===== src/rtl/cricket_pkg.sv =====
// Shared types and constants for the cricket ball scorer.
package cricket_pkg;

    localparam int unsigned BALLS_PER_OVER = 6;

    // Outcome codes reported on last_outcome
    typedef enum logic [3:0] {
        DOT    = 4'd0,
        ONE    = 4'd1,
        TWO    = 4'd2,
        THREE  = 4'd3,
        FOUR   = 4'd4,
        SIX    = 4'd6,
        WICKET = 4'd7,
        WIDE   = 4'd8,
        NOBALL = 4'd9
    } outcome_e;

    typedef enum logic [1:0] {
        ST_READY = 2'd0,
        ST_UPD   = 2'd1,
        ST_DONE  = 2'd2
    } state_e;

endpackage


===== src/rtl/cricket_ball_scorer_if.sv =====
// Bowl request / scoreboard bundle between the game controller and the scorer.
interface cricket_ball_scorer_if #(
    parameter int unsigned SCORE_W = 10,
    parameter int unsigned OVER_W  = 5
);
    logic [3:0]         random_number;
    logic               bowl;
    logic               new_innings;
    logic [SCORE_W-1:0] score;
    logic [3:0]         wickets;
    logic [OVER_W-1:0]  overs;
    logic [2:0]         balls;
    logic [3:0]         last_outcome;
    logic               ball_valid;
    logic               busy;
    logic               innings_done;

    modport master (
        output random_number, bowl, new_innings,
        input  score, wickets, overs, balls, last_outcome, ball_valid, busy, innings_done
    );

    modport slave (
        input  random_number, bowl, new_innings,
        output score, wickets, overs, balls, last_outcome, ball_valid, busy, innings_done
    );
endinterface


===== src/rtl/cricket_outcome_decode.sv =====
// Maps a 4-bit random sample to a ball outcome.
// CRICKET_EXTRAS_EN turns samples 14/15 into WIDE/NOBALL (1 run, not legal);
// otherwise they decode as ONE and DOT legal balls.
module cricket_outcome_decode
    import cricket_pkg::*;
(
    input  logic [3:0] rn_i,
    output outcome_e   code_o,
    output logic [2:0] runs_o,
    output logic       legal_o,
    output logic       is_wicket_o
);

    // Pure lookup from sample to outcome
    always_comb begin
        code_o      = DOT;
        runs_o      = 3'd0;
        legal_o     = 1'b1;
        is_wicket_o = 1'b0;
        case (rn_i)
            4'd4, 4'd5, 4'd6: begin code_o = ONE;   runs_o = 3'd1; end
            4'd7, 4'd8:       begin code_o = TWO;   runs_o = 3'd2; end
            4'd9:             begin code_o = THREE; runs_o = 3'd3; end
            4'd10, 4'd11:     begin code_o = FOUR;  runs_o = 3'd4; end
            4'd12:            begin code_o = SIX;   runs_o = 3'd6; end
            4'd13:            begin code_o = WICKET; is_wicket_o = 1'b1; end
`ifdef CRICKET_EXTRAS_EN
            4'd14:            begin code_o = WIDE;   runs_o = 3'd1; legal_o = 1'b0; end
            4'd15:            begin code_o = NOBALL; runs_o = 3'd1; legal_o = 1'b0; end
`else
            4'd14:            begin code_o = ONE;   runs_o = 3'd1; end
            4'd15:            begin code_o = DOT; end
`endif
            default:          begin code_o = DOT; end
        endcase
    end

endmodule


===== src/rtl/cricket_ball_scorer.sv =====
// Innings scoreboard: accepts a bowl request, decodes the sampled random
// number one cycle later and updates runs/wickets/overs/balls.
// Optional extras decode selected by CRICKET_EXTRAS_EN (see cricket_outcome_decode).
module cricket_ball_scorer
    import cricket_pkg::*;
#(
    parameter int unsigned MAX_OVERS   = 20,
    parameter int unsigned MAX_WICKETS = 10,
    parameter int unsigned SCORE_W     = 10,
    parameter int unsigned OVER_W      = 5
) (
    input  logic                  clk,
    input  logic                  rst,
    cricket_ball_scorer_if.slave  bus
);

    state_e             state_q, state_d;
    logic [3:0]         rn_q, rn_d;
    logic [SCORE_W-1:0] score_q, score_d;
    logic [3:0]         wickets_q, wickets_d;
    logic [OVER_W-1:0]  overs_q, overs_d;
    logic [2:0]         balls_q, balls_d;
    outcome_e           last_outcome_q, last_outcome_d;
    logic               ball_valid_q, ball_valid_d;

    outcome_e           code;
    logic [2:0]         runs;
    logic               legal;
    logic               is_wicket;
    logic [SCORE_W:0]   sum;

    cricket_outcome_decode u_decode (
        .rn_i        (rn_q),
        .code_o      (code),
        .runs_o      (runs),
        .legal_o     (legal),
        .is_wicket_o (is_wicket)
    );

    // Next-state: accept in READY, apply in UPD, hold in DONE; new_innings overrides all
    always_comb begin
        state_d        = state_q;
        rn_d           = rn_q;
        score_d        = score_q;
        wickets_d      = wickets_q;
        overs_d        = overs_q;
        balls_d        = balls_q;
        last_outcome_d = last_outcome_q;
        ball_valid_d   = 1'b0;
        sum            = {1'b0, score_q} + {{(SCORE_W-2){1'b0}}, runs};

        case (state_q)
            ST_READY: begin
                if (bus.bowl) begin
                    rn_d    = bus.random_number;
                    state_d = ST_UPD;
                end
            end
            ST_UPD: begin
                score_d        = sum[SCORE_W] ? '1 : sum[SCORE_W-1:0];
                last_outcome_d = code;
                ball_valid_d   = 1'b1;
                if (is_wicket) begin
                    wickets_d = wickets_q + 4'd1;
                end
                if (legal) begin
                    if (balls_q == 3'(BALLS_PER_OVER - 1)) begin
                        balls_d = 3'd0;
                        overs_d = overs_q + 1'b1;
                    end else begin
                        balls_d = balls_q + 3'd1;
                    end
                end
                // Terminal test uses the post-update counters
                if (wickets_d == 4'(MAX_WICKETS) || overs_d == OVER_W'(MAX_OVERS)) begin
                    state_d = ST_DONE;
                end else begin
                    state_d = ST_READY;
                end
            end
            ST_DONE: begin
                state_d = ST_DONE;
            end
            default: begin
                state_d = ST_READY;
            end
        endcase

        if (bus.new_innings) begin
            state_d        = ST_READY;
            score_d        = '0;
            wickets_d      = '0;
            overs_d        = '0;
            balls_d        = '0;
            last_outcome_d = DOT;
            ball_valid_d   = 1'b0;
        end
    end

    // Scoreboard and FSM registers
    always_ff @(posedge clk or posedge rst) begin
        if (rst) begin
            state_q        <= ST_READY;
            rn_q           <= '0;
            score_q        <= '0;
            wickets_q      <= '0;
            overs_q        <= '0;
            balls_q        <= '0;
            last_outcome_q <= DOT;
            ball_valid_q   <= 1'b0;
        end else begin
            state_q        <= state_d;
            rn_q           <= rn_d;
            score_q        <= score_d;
            wickets_q      <= wickets_d;
            overs_q        <= overs_d;
            balls_q        <= balls_d;
            last_outcome_q <= last_outcome_d;
            ball_valid_q   <= ball_valid_d;
        end
    end

    assign bus.score        = score_q;
    assign bus.wickets      = wickets_q;
    assign bus.overs        = overs_q;
    assign bus.balls        = balls_q;
    assign bus.last_outcome = last_outcome_q;
    assign bus.ball_valid   = ball_valid_q;
    assign bus.busy         = (state_q == ST_UPD);
    assign bus.innings_done = (state_q == ST_DONE);

endmodule


===== src/flat_wrapper.sv =====
// flat-port wrapper written by rule: the top's interface ports become plain ports
module cricket_ball_scorer_flat import cricket_pkg::*;
#(
    parameter int unsigned MAX_OVERS   = 20,
    parameter int unsigned MAX_WICKETS = 10,
    parameter int unsigned SCORE_W     = 10,
    parameter int unsigned OVER_W      = 5
)
  (clk, rst, bus_random_number, bus_bowl, bus_new_innings, bus_score, bus_wickets, bus_overs, bus_balls, bus_last_outcome, bus_ball_valid, bus_busy, bus_innings_done);
  cricket_ball_scorer_if #(.SCORE_W(SCORE_W), .OVER_W(OVER_W)) bus_i ();
  input  logic clk;
  input  logic rst;
  input wire logic [$bits(bus_i.random_number)-1:0] bus_random_number;
  input wire logic [$bits(bus_i.bowl)-1:0] bus_bowl;
  input wire logic [$bits(bus_i.new_innings)-1:0] bus_new_innings;
  output wire logic [$bits(bus_i.score)-1:0] bus_score;
  output wire logic [$bits(bus_i.wickets)-1:0] bus_wickets;
  output wire logic [$bits(bus_i.overs)-1:0] bus_overs;
  output wire logic [$bits(bus_i.balls)-1:0] bus_balls;
  output wire logic [$bits(bus_i.last_outcome)-1:0] bus_last_outcome;
  output wire logic [$bits(bus_i.ball_valid)-1:0] bus_ball_valid;
  output wire logic [$bits(bus_i.busy)-1:0] bus_busy;
  output wire logic [$bits(bus_i.innings_done)-1:0] bus_innings_done;
  assign bus_i.random_number = bus_random_number;
  assign bus_i.bowl = bus_bowl;
  assign bus_i.new_innings = bus_new_innings;
  assign bus_score = bus_i.score;
  assign bus_wickets = bus_i.wickets;
  assign bus_overs = bus_i.overs;
  assign bus_balls = bus_i.balls;
  assign bus_last_outcome = bus_i.last_outcome;
  assign bus_ball_valid = bus_i.ball_valid;
  assign bus_busy = bus_i.busy;
  assign bus_innings_done = bus_i.innings_done;
  cricket_ball_scorer #(.MAX_OVERS(MAX_OVERS), .MAX_WICKETS(MAX_WICKETS), .SCORE_W(SCORE_W), .OVER_W(OVER_W)) u_core (.clk(clk), .rst(rst), .bus(bus_i));
endmodule

===== config.mk =====
export PLATFORM = ihp-sg13g2
export DESIGN_NAME = cricket_ball_scorer_flat
export DESIGN_NICKNAME = d
export VERILOG_FILES = /design/src/rtl/cricket_pkg.sv /design/src/rtl/cricket_ball_scorer_if.sv /design/src/rtl/cricket_outcome_decode.sv /design/src/rtl/cricket_ball_scorer.sv /design/src/flat_wrapper.sv
export SDC_FILE = /design/constraint.sdc
export NUM_CORES = 1
export LEC_CHECK = 0
export ABC_CLOCK_PERIOD_IN_PS = 2060
export BUFFER_PORTS_ARGS = -buffer_cell sg13g2_buf_2
export CAP_MARGIN = 20
export CORE_MARGIN = 25
export CORE_UTILIZATION = 57
export DETAILED_ROUTE_END_ITERATION = 10
export PLACE_DENSITY = 0.91
export RECOVER_POWER = 50
export SYNTH_ARGS = -nofsm -noshare
export SYNTH_HDL_FRONTEND = slang
export SYNTH_SLANG_ARGS = --single-unit

===== constraint.sdc =====
create_clock -name clk -period 2.06 [get_ports clk]
set_input_delay 0.515 -clock clk [delete_from_list [all_inputs] [get_ports clk]]
set_output_delay 0.515 -clock clk [all_outputs]
set_load 0.05 [all_outputs]

# Word level (Yosys, flattened, before mapping)
# Cells that the tools add are included.
[word_totals]
reg_bits = 33
romBits = 0
ramBits = 0
input_bits = 8
memories = 0
wordCells = 61
latchBits = 0
[op_classes]
add_sub_neg = 4
mul = 0
muxes = 25
bitwise_logic = 0
reduce_logical = 7
shift = 0
div = 0
eq_ne = 17
magnitude_cmp = 0
[ops]
columns = ["cell", "n"]
rows = [
  ["$eq A4 B4 Y1 const B", 8],
  ["$mux W10", 3],
  ["$mux W4", 6],
  ["$mux W5", 4],
  ["$pmux W3 S6", 1],
  ["$eq A4 B3 Y1 const B", 4],
  ["$pmux W3 S5", 1],
  ["$add A10 B3 Y11", 1],
  ["$mux W3", 3],
  ["$mux W2", 3],
  ["$pmux W2 S3", 1],
  ["$add A5 B1 Y5 const B", 1],
  ["$eq A5 B5 Y1 const B", 1],
  ["$add A4 B1 Y4 const B", 1],
  ["$reduce_or A2 Y1", 2],
  ["$reduce_or A4 Y1", 1],
  ["$add A3 B1 Y3 const B", 1],
  ["$eq A3 B3 Y1 const B", 1],
  ["$mux W1", 3],
  ["$ne A3 B3 Y1 const B", 1],
  ["$eq A2 B1 Y1 const B", 1],
  ["$eq A2 B2 Y1 const B", 1],
  ["$logic_not A2 Y1", 1],
  ["$reduce_and A2 Y1", 1],
  ["2 further kinds", 2],
]

# Longest topological paths before layout
# Gate-level depths: netlist of the first run.
[depth]
ltp_word = 9
mapped_depth = 8

# By module
# Synthesis of the first run repeated with hierarchy kept, for this count alone.
[unflattened]
hier_cells = 194
area_unflattened_um2 = 3120.7
[modules_own_cells]
columns = ["module", "instances", "seq_area_each_um2", "area_each_um2", "cells_per_inst"]
rows = [
  ["cricket_ball_scorer", 1, 1616.6, 2904.8, 169],
  ["cricket_outcome_decode", 1, 0.0, 215.9, 25],
]

# Worst setup path after synthesis of the first run
# Ideal clock, no wire load.
[synth_timing]
kind = "register to register"
from = "register u_core.score_q[3] (netlist: u_core.bus.score[3])"
to = "register u_core.score_q[0] (netlist: u_core.bus.score[0])"
required_time_ns = 1.936
t_arrival_ns = 1.237
setup_time_ns = 0.124
stages_incl_launch_ff = 7
path_slack_ns = 0.699
cell_sequence = "dfrbpq_1 nand4_1 nor2_2 nand3_1 a221oi_1 o21ai_1 a21oi_1"
[synth_between]
elab_chain_cells = 4
[synth_lines]
columns = ["element", "line", "text"]
rows = [
  ["start, declared", "cricket_ball_scorer.sv:19", "logic [SCORE_W-1:0] score_q, score_d;"],
  ["start signal, assigned", "cricket_ball_scorer.sv:114", "score_q <= score_d;"],
  ["$add A10 B3 Y11", "cricket_ball_scorer.sv:50", "sum = {1'b0, score_q} + {{(SCORE_W-2){1'b0}}, runs};"],
  ["$mux W10", "cricket_ball_scorer.sv:60", "score_d = sum[SCORE_W] ? '1 : sum[SCORE_W-1:0];"],
  ["$mux W10", "cricket_ball_scorer.sv:52", "case (state_q)"],
  ["$mux W10", "cricket_ball_scorer.sv:89", "if (bus.new_innings) begin"],
]
# Every way passes these cells. The select of a mux whose other input is x is not followed.
# A chain may end at the register's enable or synchronous reset.

# Worst setup path in the final report of the first run
[layout_timing]
from = "register u_core.rn_q[1]"
to = "register u_core.score_q[8] (netlist: u_core.bus.score[8])"
[layout_between]
elab_chain_cells = 7
[layout_lines]
columns = ["element", "line", "text"]
rows = [
  ["start, declared", "cricket_ball_scorer.sv:18", "logic [3:0] rn_q, rn_d;"],
  ["start signal, assigned", "cricket_ball_scorer.sv:113", "rn_q <= rn_d;"],
  ["$eq A4 B4 Y1 / $eq A4 B3 Y1 (equally long branches)", "cricket_outcome_decode.sv:20", "case (rn_i)"],
  ["$reduce_or A4 Y1 (no line) / $reduce_or A2 Y1 (equally long branches)", "-", ""],
  ["$pmux W3 S5 (*)", "cricket_outcome_decode.sv:20", ""],
  ["$add A10 B3 Y11 (*)", "cricket_ball_scorer.sv:50", ""],
  ["$mux W10 (*)", "cricket_ball_scorer.sv:60", ""],
  ["$mux W10 (*)", "cricket_ball_scorer.sv:52", ""],
  ["$mux W10 (*)", "cricket_ball_scorer.sv:89", ""],
]
# Every way passes the cells marked *; elsewhere a longest branch is shown, timed or not. The select of a mux whose other input is x is not followed.

==> impl_metrics.yaml, run 1 <==
outcome:
  outcome: "complete, no violations"
sta:
  finalSetupViolCount: 0
  timing_hold_violations_final: 0
  fmax_mhz: 628
  fin_hold_ws_ns: 0.301
  finClkSkew_ns: 0.00531
  timing_max_transition_violations_final: 0
  fin_tns_setup_ns: 0
  timing.max_slew.rel_slack_pct: 83.8
  timing.final.ws_setup_ns: 0.468
  rsz0062_at_grt: "no"
  finalWorstPathRequiredPeriod_ns: 1.59
  final_period_utilization_pct: 77.3
  worst_pin_slew_ns: 0.406
  pins_over_their_fanout_limit: 0
critical_path:
  crit_path_class: "reg -> reg"
  start_kind: "flop"
  timing.reg2reg.setup_slack_ns: 0.47
  worst_r2r_path_depth: 8
  timing.critical_path.arrival_ns: 1.69
  path_max_fanout: 8
  end_kind: "flop"
  ff_to_ff_start: "u_core.rn_q[1]"
  required_ns: 2.16
  reg2reg_to: "u_core.bus.score[8]"
placed_design:
  post-place-ws_ns: 0.507
  gp_congestion: 0.517
  dpl-instance-area_um2: 3460
  hpwl_um: 4660
  number_of_i_o_port_buffers: 35
logic_synthesis:
  synth_cell_types: 29
  synthDominantCellAreaShare_pct: 49.1
  synth.largest_area_cell: "dfrbpq_1"
  synth_seq_cells: 32
  synth_seq_area_share_pct: 49.1
  syn-instance-count: 193
  synthMostInstantiatedCell: "dfrbpq_1"
  dominantRegCellSynth: "dfrbpq_1"
  synth_common_cells: "32 x dfrbpq_1, 21 x nor2_1, 17 x a21oi_1"
  synthesis.area_per_instance_um2: 16.5
  synth_top_cells_by_area: "dfrbpq_1 49%, a21oi_1 4.8%, nor2_1 4.8%"
  syn-cell-area_um2: 3190
  mappedNetlistNets: 201
  synth-warning-count: 1
routing:
  route.final.wire_length_um: 6030
  drtAntennaViolNets: 0
  detailed_routing_iterations_pass_1: 4
  first_iter_violations: 92
  routed-via-count: 1490
  wire_per_inst_um: 24.9
  remaining_drc_errors: 0
  drt-vias-per-instance: 6.16
layout:
  fin_nets: 252
  layout-area-overhead-vs-synth_pct: 12.4
  ratio_of_cells_with_drive_above_1_in_the_final_layout_pct: 18.2
  antenna-diode-count: 0
  combined_area_of_the_multi_input_logic_cells_um2: 1410
  num-fill-cells: 276
  final_area_um2: 3590
  final-seq-area_um2: 1570
floorplan:
  die_height_um: 125
  die-width_um: 125
  floorplan.tapcells: 0
  io_pins: 37
  fp_rows: 19
  start_util_pct: 60.1
  core_area_um2: 5310
  fp.dieArea_um2: 15600
min_path:
  hp-class: "reg -> reg"
  hold_depth: 2
  hold_start: "u_core.bus.last_outcome[2]"
  min_delay_worst_endpoint: "u_core.bus.last_outcome[2]"
power:
  power_density_nw_per_um2: 365
  ir_worst_vdd_uv: 2730
  power.leakage_nw: 123
  combinationalPowerShare_pct: 9.9
  switching_pwr_uw: 237
  pwr-share-seq_pct: 67.4
  p_clk_share_pct: 22.7
  p_sw_share_pct: 18.1
  internal-power_mw: 1.07
  finalPower_mw: 1.31
global_routing:
  grt_pass1_wl_um: 9500
  grt.total_usage_pct: 5.59
  antenna_found_initial: 0
  grt_most_used_layer: "Metal2"
  first_global_vias: 1496
  global_route_metal4_utilization_pct: 0
  globalRoutemetal2Util_pct: 14.0
  globalRouteOverflowTotal: 0
  use_metal3_pct: 8.91
  largest_net_degree_at_the_start_of_global_routing: 9
clocking:
  ctsRootBufferMaster: "buf_4"
  cts-resized-gates: 0
  post_cts.repair.setup_buffers: 0
  h-tree-depth: 3
  cts_inserted_buffers: 9
  tritoncts: "built"
  cts-root-to-sink-buffers: 2
  worstSkewPairLatency_ns: 0.22
  worst_setup_hold_path_clk_slew_ns: 0.04
  cts-hold-fix-buffers: 0
  numClockSinks: 32
job:
  drv.max_cap_violation_count: 0
logic make-up after synthesis:
| logic type | after synthesis | synth area share (%) |
|---|---|---|
| AND/OR/NAND/NOR | 87 | 24.8 |
| AO/OA/AOI/OAI | 37 | 11.5 |
| flip-flops | 32 | 49.1 |
| buffers and inverters | 20 | 6.43 |
| XOR/XNOR | 11 | 5.01 |
| multiplexers | 5 | 2.84 |
| other | 1 | 0.228 |
per-stage QoR:
step / util, % / std cells
finish: 67.5 / 242
CTS: 67.7 / 242
floorplan: - / 193
global placement: 65.2 / 233
global route: 67.5 / 242
detailed placement: 65.2 / 233
layer usage:
metal	routed length, um	up-vias	share of wire [%]
Metal1	-	784	-
Metal5	0	-	0
Metal3	2700	29	45
Metal4	192	0	3.2
Metal2	3140	677	52
registers in the layout (all words and copies together) (netlist names):
signal and cells:
u_core.bus.score 10, u_core.bus.overs 5, u_core.bus.wickets 4, u_core.rn_q 4, u_core.bus.balls 3, u_core.bus.last_outcome 3, u_core.state_q 2, u_core.bus.ball_valid 1
worst max path at each step:
stage                              from                  end  slack, ns  cells after the start
floorplan           u_core.bus.score[3]  u_core.bus.score[0]       0.70                      6
finish                   u_core.rn_q[1]  u_core.bus.score[8]       0.47                      8
global placement         u_core.rn_q[1]  u_core.bus.score[8]       0.56                      8
CTS                      u_core.rn_q[1]  u_core.bus.score[8]       0.49                      8
detailed placement       u_core.rn_q[1]  u_core.bus.score[8]       0.51                      8
global route             u_core.rn_q[1]  u_core.bus.score[9]       0.35                      8
power groups by stage:
stage               clock network (mW)  registers, mW  logic [mW]
detailed placement                   0          0.892       0.129
global placement                     0          0.890       0.128
finish                           0.297          0.883       0.129
global route                     0.329          0.885       0.144
CTS                              0.303          0.882       0.131
floorplan                            0          0.903       0.102
layout make-up:
cell class	count	share of cell area, %
Sequential cell	32	43.7
Multi-Input combinational cell	140	39.3
Timing Repair Buffer	49	11.4
Clock buffer	9	3.64
Inverter	11	1.67
Tie cell	1	0.202
cells in the final DEF, fill, tap and decap left out, drive strengths merged:
| cell | instances |
|---|---|
| nand4 | 3 |
| and3 | 3 |
| nor2b | 12 |
| tielo | 1 |
| xnor2 | 4 |
| a21oi | 17 |
| dfrbpq | 32 |
| mux2 | 5 |
| xor2 | 7 |
| nand3 | 12 |
| a21o | 2 |
| or2 | 1 |
| a22oi | 5 |
| and2 | 5 |
| inv | 11 |
| nand2b | 4 |
| nor2 | 22 |
| and4 | 3 |
| nor3 | 10 |
| a221oi | 3 |
| nand3b | 2 |
| nand2 | 10 |
| o21ai | 10 |
| buf | 58 |
critical path, stage by stage (launching register included):
cell and delay, ns:
dfrbpq_1 0.23, buf_1 0.16, and2_1 0.12, a22oi_1 0.07, nand2b_2 0.15, a221oi_1 0.37, buf_1 0.18, and4_1 0.16
nor3_1 0.04
(Power assumes the default switching activity.)
==> run 2: changes to the inputs <==
--- a/config.mk
+++ b/config.mk
@@ -5,13 +5,14 @@
 export SDC_FILE = /design/constraint.sdc
 export NUM_CORES = 1
 export LEC_CHECK = 0
-export ABC_CLOCK_PERIOD_IN_PS = 2060
+export ABC_AREA = 1
+export ABC_CLOCK_PERIOD_IN_PS = 1550
 export BUFFER_PORTS_ARGS = -buffer_cell sg13g2_buf_2
 export CAP_MARGIN = 20
 export CORE_MARGIN = 25
-export CORE_UTILIZATION = 57
+export CORE_UTILIZATION = 55
 export DETAILED_ROUTE_END_ITERATION = 10
-export PLACE_DENSITY = 0.91
+export PLACE_DENSITY = 0.89
 export RECOVER_POWER = 50
 export SYNTH_ARGS = -nofsm -noshare
 export SYNTH_HDL_FRONTEND = slang
==> constraint.sdc (replaced) <==
create_clock -name clk -period 1.55 [get_ports clk]
set_input_delay 0.3875 -clock clk [delete_from_list [all_inputs] [get_ports clk]]
set_output_delay 0.3875 -clock clk [all_outputs]
set_load 0.05 [all_outputs]
==> impl_metrics.yaml, run 2 <==
min_path:
  hold_depth: 2
  hp-class: "reg -> reg"
floorplan:
  die-width_um: 125
  core_area_um2: 5340
  die_height_um: 125
  floorplan.tapcells: 0
  fp_rows: 19
  io_pins: 37
  fp.dieArea_um2: 15700
  start_util_pct: 58.2
critical_path:
  timing.critical_path.arrival_ns: 1.73
  worst_r2r_path_depth: 15
  critical-path-top-cell-by-count: "nand2_2"
  path_max_fanout: 4
  critPathBufInv: 2
  end_kind: "flop"
  worstSetupPathDepth: 15
  cp_cell_sequence: "buf_2 > nand2_2 > nand3_1 > nand2_2 > nand2_2 > o21ai_1 > nand2_1 > nand2_2 > nand4_1 > nor3_2 > nand2_2 > buf_8 > nand2_1 > nand2_1 > nand2_1"
  worst_path_max_delay_cell: "dfrbpq_2"
  crit_path_class: "reg -> reg"
  required_ns: 1.66
  timing.critical_path.slowest_cell_delay_ns: 0.20
  start_kind: "flop"
  critical-path-top-delay-family: "simple AND/OR/NAND/NOR gates"
layout:
  final_core_util_pct: 71.0
  ratio_of_cells_with_drive_above_1_in_the_final_layout_pct: 26.1
  antenna-diode-count: 0
  mostFrequentLayoutCells: "43 x nand2_1, 31 x buf_2, 28 x dfrbpq_1"
  layout-area-overhead-vs-synth_pct: 22.1
  fin_nets: 290
  commonest_non_fill_non_tap_cell_in_the_layout: "nand2_1"
  max_reg_flops: 10
logic_synthesis:
  mappedNetlistNets: 223
  syn-cell-area_um2: 3110
  synth_seq_cells: 32
  synth_cell_types: 26
  synth_common_cells: "56 x nand2_1, 32 x dfrbpq_1, 28 x inv_1"
  synth-warning-count: 1
  synth_seq_area_share_pct: 50.4
  synthMostInstantiatedCell: "nand2_1"
  synthDominantCellAreaShare_pct: 50.4
  synthesis.area_per_instance_um2: 14.5
  dominantRegCellSynth: "dfrbpq_1"
  synth_top_cells_by_area: "dfrbpq_1 50%, nand2_1 13%, inv_1 4.9%"
  synth.largest_area_cell: "dfrbpq_1"
  syn-instance-count: 215
routing:
  first_iter_violations: 83
  detailed_routing_iterations_pass_1: 4
  routed-via-count: 1578
  route.final.wire_length_um: 6370
  remaining_drc_errors: 0
  drtAntennaViolNets: 0
  drt-vias-per-instance: 5.64
  wire_per_inst_um: 22.8
power:
  internal-power_mw: 1.50
  switching_pwr_uw: 417
  ir_worst_vdd_uv: 3590
  p_sw_share_pct: 21.7
  power.leakage_nw: 119
  p_clk_share_pct: 20.7
  pwr-share-seq_pct: 64.0
  power_density_nw_per_um2: 506
  combinationalPowerShare_pct: 15.3
clocking:
  cts_inserted_buffers: 9
  worstSkewPairLatency_ns: 0.23
  ctsRootBufferMaster: "buf_4"
  cts-root-to-sink-buffers: 2
  cts-hold-fix-buffers: 0
  h-tree-depth: 3
  worst_setup_hold_path_clk_slew_ns: 0.04
  tritoncts: "built"
  numClockSinks: 32
placed_design:
  number_of_i_o_port_buffers: 35
  post-place-ws_ns: 0.0342
  gp_congestion: 0.500
  hpwl_um: 4720
global_routing:
  globalRouteOverflowTotal: 0
  antenna_found_initial: 0
  grt.total_usage_pct: 5.38
  largest_net_degree_at_the_start_of_global_routing: 9
  grt_pass1_wl_um: 9060
  first_global_vias: 1459
sta:
  worst_pin_slew_ns: 0.314
  finalSetupViolCount: 7
  rsz0062_at_grt: "yes"
  finClkSkew_ns: 0.00540
  timing.final.ws_setup_ns: -0.0767
  finalWorstPathRequiredPeriod_ns: 1.63
  timing.max_slew.rel_slack_pct: 87.5
  timing_max_transition_violations_final: 0
  pins_over_their_fanout_limit: 0
  final_period_utilization_pct: 105
  fmax_mhz: 615
  fin_hold_ws_ns: 0.299
  timing_hold_violations_final: 0
outcome:
  outcome: "finished, violations left"
  failing_checks: "negative setup slack"
job:
  drv.max_cap_violation_count: 0
==> run 2: worst min-delay path, delay by kind of cell, from the launching register on <==
| family | cells | cell delay [ns] |
|---|---|---|
| DFF | 1 | 0.18 |
| and+or+nand+nor | 1 | 0.05 |
| AOI/OAI and AO/OA | 1 | 0.04 |
==> run 2: final timing paths <==
| path | from | to | slack (ns) |
|---|---|---|---|
| min reg2reg | u_core.bus.last_outcome[2] | u_core.bus.last_outcome[2] | 0.30 |
| min in group asynchronous | rst | u_core.rn_q[2] | 0.53 |
| min | u_core.bus.last_outcome[2] | u_core.bus.last_outcome[2] | 0.30 |
| max in group asynchronous | rst | u_core.bus.balls[1] | 0.58 |
| max | u_core.rn_q[3] | u_core.bus.score[3] | -0.08 |
| max reg2reg | u_core.rn_q[3] | u_core.bus.score[3] | -0.08 |
==> run 2: logic make-up (layout without fill, tap and decap cells) <==
group | after synthesis | count (layout) | synth area share, %
AOI/OAI and AO/OA | 27 | 27 | 8.23
other | 1 | 1 | 0.234
and+or+nand+nor | 108 | 108 | 28.3
muxes | 1 | 1 | 0.584
xor gates and xnor gates | 12 | 12 | 5.60
DFF | 32 | 32 | 50.4
buffers and inverters | 34 | 99 | 6.65
==> run 2: layout make-up <==
class                      count  area [um2]
multi-input combinational    148        1380
inverter                      30         176
clock buffer                   9         131
timing repair buffer          60         524
sequential                    32        1570
tie                            1        7.26
fill                         255        1550
==> run 2: power groups by stage <==
stage          Combinational [mW]  Sequential (mW)  Clock [mW]
2_1_floorplan               0.121             1.30           0
3_3_place_gp                0.259             1.23           0
6_report                    0.294             1.23       0.397
4_1_cts                     0.267             1.22       0.407
3_5_place_dp                0.265             1.24           0
5_1_grt                     0.320             1.23       0.447
==> run 2: what timing repair did <==
item / 4_1_cts / 5_1_grt
setup endpoints to repair: 0 / 10
setup buffers: 0 / 14
gates resized for setup: 0 / 24
==> run 2: layer usage <==
layer | vias up | wire length, um | global-route usage, %
Metal5 | - | 5 | 0
Metal4 | 2 | 305 | 0
Metal3 | 57 | 2590 | 8.11
Metal2 | 686 | 3470 | 14.1
Metal1 | 833 | - | -
==> run 2: stage by stage <==
step / setup TNS (ns) / power [mW] / area [um2] / std cells
final: -0.468 / 1.92 / 3800 / 280
after global routing: -1.14 / 2.00 / 3800 / 280
after CTS: 0 / 1.90 / 3620 / 266
after detailed placement: 0 / 1.50 / 3490 / 257
after global placement: 0 / 1.49 / 3490 / 257
after floorplan: 0 / 1.42 / 3110 / 215
